`src/rtl/fu_pkg.sv`:
```
// Shared constants and state encoding for the functional-unit arbiter.
package fu_pkg;

    localparam int DATA_W = 8;
    localparam int OP_W   = 3;

    typedef enum logic [1:0] {
        IDLE = 2'd0,
        EXEC = 2'd1,
        RESP = 2'd2
    } state_t;

endpackage

```
`src/rtl/rr_arb2.sv`:
```
// Two-way round-robin grant selection. On a tie the requester that was not
// served last wins; a lone requester always wins.
module rr_arb2 (
    input  logic [1:0] req,
    input  logic       last_grant,
    output logic       grant,
    output logic       grant_valid
);

    // Pick the winner from the current requests and the previous grant.
    always_comb begin
        grant       = 1'b0;
        grant_valid = |req;
        case (req)
            2'b01:   grant = 1'b0;
            2'b10:   grant = 1'b1;
            2'b11:   grant = ~last_grant;
            default: grant = 1'b0;
        endcase
    end

endmodule

```
`src/rtl/fu_arbiter.sv`:
```
// Shares one combinational functional unit between two requesters.
// A command is registered onto fu_a/fu_b/fu_op, the unit settles for one
// cycle, the result is captured and then returned on the owner's response
// handshake.
//
//   state | meaning
//   ------+------------------------------------------------------------
//   IDLE  | waiting for a command; the granted requester sees ready
//   EXEC  | fu_* driven and stable; fu_f captured at the end of the cycle
//   RESP  | result offered to the owner until its resp_ready is seen
module fu_arbiter
    import fu_pkg::*;
#(
    parameter int DATA_W = fu_pkg::DATA_W,
    parameter int OP_W   = fu_pkg::OP_W
) (
    input  logic              clk,
    input  logic              rst,

    input  logic              req0_valid,
    output logic              req0_ready,
    input  logic [DATA_W-1:0] req0_a,
    input  logic [DATA_W-1:0] req0_b,
    input  logic [OP_W-1:0]   req0_op,

    input  logic              req1_valid,
    output logic              req1_ready,
    input  logic [DATA_W-1:0] req1_a,
    input  logic [DATA_W-1:0] req1_b,
    input  logic [OP_W-1:0]   req1_op,

    output logic              resp0_valid,
    input  logic              resp0_ready,
    output logic [DATA_W-1:0] resp0_f,

    output logic              resp1_valid,
    input  logic              resp1_ready,
    output logic [DATA_W-1:0] resp1_f,

    output logic [DATA_W-1:0] fu_a,
    output logic [DATA_W-1:0] fu_b,
    output logic [OP_W-1:0]   fu_op,
    input  logic [DATA_W-1:0] fu_f,

    output logic              busy
);

    state_t            state;
    state_t            state_nx;
    logic              owner;
    logic              last_grant;
    logic [DATA_W-1:0] result;
    logic              grant;
    logic              grant_valid;
    logic              accept;
    logic              resp_done;

    rr_arb2 u_rr_arb2 (
        .req         ({req1_valid, req0_valid}),
        .last_grant  (last_grant),
        .grant       (grant),
        .grant_valid (grant_valid)
    );

    // Ready only goes to a requester that is actually granted, so at most one
    // of the two is ever high, and never outside IDLE.
    assign req0_ready = (state == IDLE) && grant_valid && (grant == 1'b0);
    assign req1_ready = (state == IDLE) && grant_valid && (grant == 1'b1);

    // The granted requester's valid is high by construction of grant_valid.
    assign accept    = (state == IDLE) && grant_valid;
    assign resp_done = (state == RESP) && (owner ? resp1_ready : resp0_ready);

    assign resp0_valid = (state == RESP) && (owner == 1'b0);
    assign resp1_valid = (state == RESP) && (owner == 1'b1);
    assign resp0_f     = result;
    assign resp1_f     = result;
    assign busy        = (state != IDLE);

    // Next-state decode.
    always_comb begin
        state_nx = state;
        case (state)
            IDLE:    if (accept) state_nx = EXEC;
            EXEC:    state_nx = RESP;
            RESP:    if (resp_done) state_nx = IDLE;
            default: state_nx = IDLE;
        endcase
    end

    // State register.
    always_ff @(posedge clk or posedge rst) begin
        if (rst) state <= IDLE;
        else     state <= state_nx;
    end

    // Command capture on accept and result capture at the end of EXEC.
    // last_grant resets to 1 so requester 0 wins the first tie.
    always_ff @(posedge clk or posedge rst) begin
        if (rst) begin
            fu_a       <= '0;
            fu_b       <= '0;
            fu_op      <= '0;
            result     <= '0;
            owner      <= 1'b0;
            last_grant <= 1'b1;
        end else begin
            if (accept) begin
                fu_a       <= grant ? req1_a  : req0_a;
                fu_b       <= grant ? req1_b  : req0_b;
                fu_op      <= grant ? req1_op : req0_op;
                owner      <= grant;
                last_grant <= grant;
            end
            if (state == EXEC) result <= fu_f;
        end
    end

endmodule

```
`config.mk`:
```
export PLATFORM = ihp-sg13g2
export DESIGN_NAME = fu_arbiter
export DESIGN_NICKNAME = d
export VERILOG_FILES = /design/src/rtl/fu_pkg.sv /design/src/rtl/rr_arb2.sv /design/src/rtl/fu_arbiter.sv
export SDC_FILE = /design/constraint.sdc
export NUM_CORES = 1
export LEC_CHECK = 0
export ABC_AREA = 1
export BUFFER_PORTS_ARGS = -buffer_cell sg13g2_buf_2
export CAP_MARGIN = 10
export CORE_ASPECT_RATIO = 0.7
export CORE_MARGIN = 24
export CORE_UTILIZATION = 40
export DETAILED_ROUTE_END_ITERATION = 12
export PLACE_DENSITY = 0.74
export SLEW_MARGIN = 40
export SYNTH_ARGS = -nofsm -noshare
export SYNTH_HDL_FRONTEND = slang
export SYNTH_SLANG_ARGS = --single-unit
```
`constraint.sdc`:
```
create_clock -name clk -period 1 [get_ports clk]
set_input_delay 0.2 -clock clk [delete_from_list [all_inputs] [get_ports clk]]
set_output_delay 0.2 -clock clk [all_outputs]
set_load 0.02 [all_outputs]
```
# After elaboration in Yosys (flattened, before gate mapping)
# Cells that the tools add are included.
[word_totals]
register_bits = 31
wordCells = 34
input_bits = 52
output_inout_bits = 40
[op_classes]
n_eq_ne = 6
n_mux = 8
reduce_logical = 10
n_bitwise = 3
[op_table]
columns = ["cell", "count"]
rows = [
  ["two-way mux 8 bit", 2],
  ["== test 2 bit (second input constant)", 3],
  ["logical AND 1 bit", 6],
  ["case mux 2 bit (3 select lines)", 1],
  ["two-way mux 2 bit", 2],
  ["inequality test 2 bit (second input constant)", 2],
  ["two-way mux 3 bit", 1],
  ["NOT 1 bit", 3],
  ["== test 2 x 1 -> 1 bit (second input constant)", 1],
  ["zero test 2 bit", 1],
  ["case mux 1 bit (2 select lines)", 1],
  ["AND reduction 2 bit", 1],
  ["nonzero test 2 bit", 1],
  ["OR reduction 2 bit", 1],
  ["two-way mux 1 bit", 1],
]

# Logic depth before layout (Yosys ltp)
[logic_depth]
ltp_word = 4
mapped_depth = 7

# Modules after synthesis
# A second synthesis with hierarchy kept.
[unflattened]
cells_unflattened = 153
hier_area_um2 = 2706.9
[by_module_without_submodules]
columns = ["module", "area_each_um2", "seq_area_each_um2", "instances", "cells_per_inst"]
rows = [
  ["fu_arbiter", 2672.5, 1518.7, 1, 150],
  ["rr_arb2", 34.5, 0.0, 1, 3],
]

# Worst setup path before layout
# OpenSTA, ideal clock, no wires.
[synth_timing]
path_type = "register to register"
start = "register state[1]"
end = "register state[1]"
t_arrival_ps = 717
n_path_buf = 0
path_stages_with_launch = 7
t_required_ps = 881
setup_slack_ps = 164
setup_ps = 119
path_cell_list = "dfrbpq_1 inv_1 nor3_1 nand2b_1 nand3_1 nand2_1 nand2_1"
[synth_via]
elab_chain_len = 4
word_cells_on_any_way = 9
classes_between = "eq/ne: 4; mux: 1; reduce/logical: 4"
[synth_lines]
columns = ["element", "line", "text"]
rows = [
  ["from (decl)", "fu_arbiter.sv:48", "state_t state;"],
  ["from (signal assigned)", "fu_arbiter.sv:94", "else state <= state_nx;"],
  ["== test 2 bit / zero test 2 bit (equally long branches)", "fu_arbiter.sv:72, fu_arbiter.sv:83, fu_arbiter.sv:71", ""],
  ["logical AND 1 bit (on tied branches)", "fu_arbiter.sv:72, fu_arbiter.sv:71", ""],
  ["inequality test 2 bit (no source line)", "--", ""],
  ["AND reduction 2 bit (no source line)", "--", ""],
]
# Parallel ways exist; a longest one is shown, timed or not.
# A chain may end at the register's enable or synchronous reset.

# Worst setup path after layout
[layout_timing]
start = "register state[1]"
end = "output req0_ready"
[layout_via]
elab_chain_len = 3
[layout_lines]
columns = ["element", "line", "text"]
rows = [
  ["zero test 2 bit", "fu_arbiter.sv:67", "assign req0_ready = (state == IDLE) && grant_valid && (grant == 1'b0);"],
  ["logical AND 1 bit (2 in series)", "fu_arbiter.sv:67", ""],
  ["to (decl)", "fu_arbiter.sv:21", "output logic req0_ready,"],
]
# No other way between the ends.

==> flow_metrics.tcl <==
set metrics [dict create \
    final_cell_mix "buf_2 (95), nand2_1 (52), dfrbpq_1 (29), nand3_1 (22), buf_1 (13)" \
    dp_hpwl_um 5920 \
    grt_pass1_wl_um 10300 \
    cp_data_required_time_ns 0.80 \
    layout_min_cycle_time_ns 0.970 \
    worst_slew_pin_slew_ns 0.218 \
    holdBufCountCts 0 \
    r2r_slack_ns 0.05 \
    cts_buffer_depth 2 \
    worstHoldEndpoint "fu_op[2]" \
    die_h_um 116 \
    drv_fanout 0 \
    core_um2 6230 \
    hold_class "input pin to register" \
    drt_pre_antenna_iters 4 \
    design_area_um2 3690 \
    synth_warnings 1 \
    combinationalPowerShare_pct 38.8 \
    remaining_drc_errors 0 \
    holdWs_ns 0.160 \
    setup_viol 0 \
    clock.fmax_ghz 1.03 \
    hp-start "req0_op[2]" \
    slew_headroom_pct 91.3 \
    grt_usage_pct 5.71 \
    power_frac_seq_pct 50.2 \
    peakVddDrop_mv 12.7 \
    n_tap_cell 0 \
    die_area_um2 16900 \
    drive_above_1_share_pct 46.4 \
    htree_num_levels 3 \
    crit_type "register to output pin" \
    r2r-end "fu_b[6]" \
    path_buf_inv 1 \
    die_x_um 145 \
    io_buffers 91 \
    drv_slew 0 \
    place_area_um2 3490 \
    initial_core_util_pct 42.5 \
    vias_per_cell 5.01 \
    gp_congestion 0.592 \
    num_antenna_cells 0 \
    swShare_pct 30.6 \
    r2r_cells 8 \
    fin_nets 316 \
    cts-root-buf "buf_4" \
    synth_fp_nets 208 \
    finalPower_uw 5530 \
    ys_seq_area_share_pct 57.4 \
    drt_wl_total_um 7060 \
    arrival_ns 0.77 \
    synthTopCellsByArea "dfrbpq_1 (57%), nand2_1 (14%), nand3_1 (7.5%)" \
    clkTransAtPathRegs_ns 0.04 \
    critPathMaxFanout 3 \
    first_iter_violations 76 \
    cp-end-kind "output pin" \
    maxCapViolCount 0 \
    min_path_cells 3 \
    grt_max_degree 9 \
    crit_family "flip-flops" \
    layout_commonest_cell "buf_2" \
    grt-ovfl-total 0 \
    synth_cell_types 17 \
    min_period_over_period_pct 97.0 \
    yosys.area.top_type "dfrbpq_1" \
    clock-skew-final_ns 0.00270 \
    vias 1318 \
    core.rowCount 17 \
    cts.sinks 31 \
    p_int_uw 3830 \
    grt_setup_unrepaired "yes" \
    avgSynthCellArea_um2 17.0 \
    cellLeakagePower_uw 0.181 \
    slowest_stage "dfrbpq_2" \
    wl_per_cell_um 26.8 \
    hold_viol_final 0 \
    antenna_found_initial 0 \
    synth_top_area_share_pct 57.4 \
    grt_pass1_vias 1531 \
    final_core_util_pct 59.2 \
    cp_common_cell "nor2_2" \
    outcome "finished clean" \
    antenna_left 0 \
    startpoint_type "register" \
    insertion_delay_ns 0.22 \
    ioPinCount 92 \
    cts_tree "done" \
    power_density_nw_per_um2 1500 \
    syn2layout_area_growth_pct 39.3 \
    path_cells "nor2_2 -> o21ai_1 -> nor2_2 -> buf_8" \
    pre_cts_slack_ns 0.00747 \
    p_switching_uw 1690 \
    synthCells 156 \
    clkPwrFrac_pct 11.0 \
    ys_ff_latch 31 \
    cts_buffers 9 \
    netlist_area_um2 2650 \
    crit_path_max_incr_delay_ns 0.19 \
    setup_ws_ns 0.0296 \
    fillers 355 \
    r2r-start "state[1]" \
]
## synthesized netlist by cell type
cell,instances
dfrbpq_1,31
buf_2,5
a21o_1,2
nor2_2,3
nor2_1,1
and2_1,1
buf_4,1
buf_1,8
buf_8,2
nand2b_1,1
nand2_1,52
nor3_1,1
inv_1,8
nand2_2,8
nand3_1,22
o21ai_1,2
mux2_1,8
## power groups by stage
stage	clock, uW	sequential (uW)	combinational (uW)
floorplan	0	3030	1010
finish	607	2770	2150
global route	676	2830	2320
global placement	0	2780	2100
detailed placement	0	2790	2140
CTS	626	2780	2180
## registers in the layout, indices dropped and copies added, names as in the netlist
register and cells:
resp0_f 8, last_grant 1, fu_b 8, state 2, owner 1, fu_op 3, fu_a 8
## tightest hold or removal path, stage by stage
cell and delay, ns:
buf_2 0.06, nand2_2 0.03, nand3_1 0.05
## routing by layer
layer / vias up / track usage (%) / routed length, um
Metal1: 728 / - / -
Metal5: - / 0 / 0
Metal2: 583 / 13.1 / 3660
Metal4: 0 / 0.107 / 61
Metal3: 7 / 9.99 / 3340
## repair_timing
action	4_1_cts	5_1_grt
gates cloned	0	0
endpoints found under the setup margin	2	17
setup buffers	4	1
pin swaps	3	2
gates resized for setup	2	2
## cells by family after synthesis
kind of cell           count (synthesis)  share of synthesized area [%]
and+or+nand+nor                       89                           27.6
buffers and inverters                 24                           7.88
muxes                                  8                           5.48
AOI/OAI and AO/OA                      4                           1.64
DFF                                   31                           57.4
## how the worst max path moves through the flow
stage	startpoint	end	slack, ns	cells after the start
floorplan	rst	fu_a[0]	0.06	1
global placement	req0_valid	fu_b[4]	0.03	9
detailed placement	req0_valid	fu_b[6]	0.007	9
CTS	state[0]	req0_ready	0.007	4
global route	state[1]	req0_ready	-0.06	4
finish	state[1]	req0_ready	0.03	4
## through the flow
step	setup TNS, ns	cells
floorplan	0	156
global placement	0	248
detailed placement	0	248
CTS	0	262
global route	-0.389	263
finish	0	263
## area by class of cell
| type | instances | area [um^2] | share of cell area, % |
|---|---|---|---|
| sequential | 31 | 1520 | 41.3 |
| clock inverter | 1 | 5.44 | 0.148 |
| timing repair buffer | 113 | 1070 | 28.9 |
| clock buffer | 9 | 131 | 3.54 |
| multi-input combinational | 101 | 920 | 25.0 |
| inverter | 8 | 43.5 | 1.18 |
(Power assumes the default switching activity.)
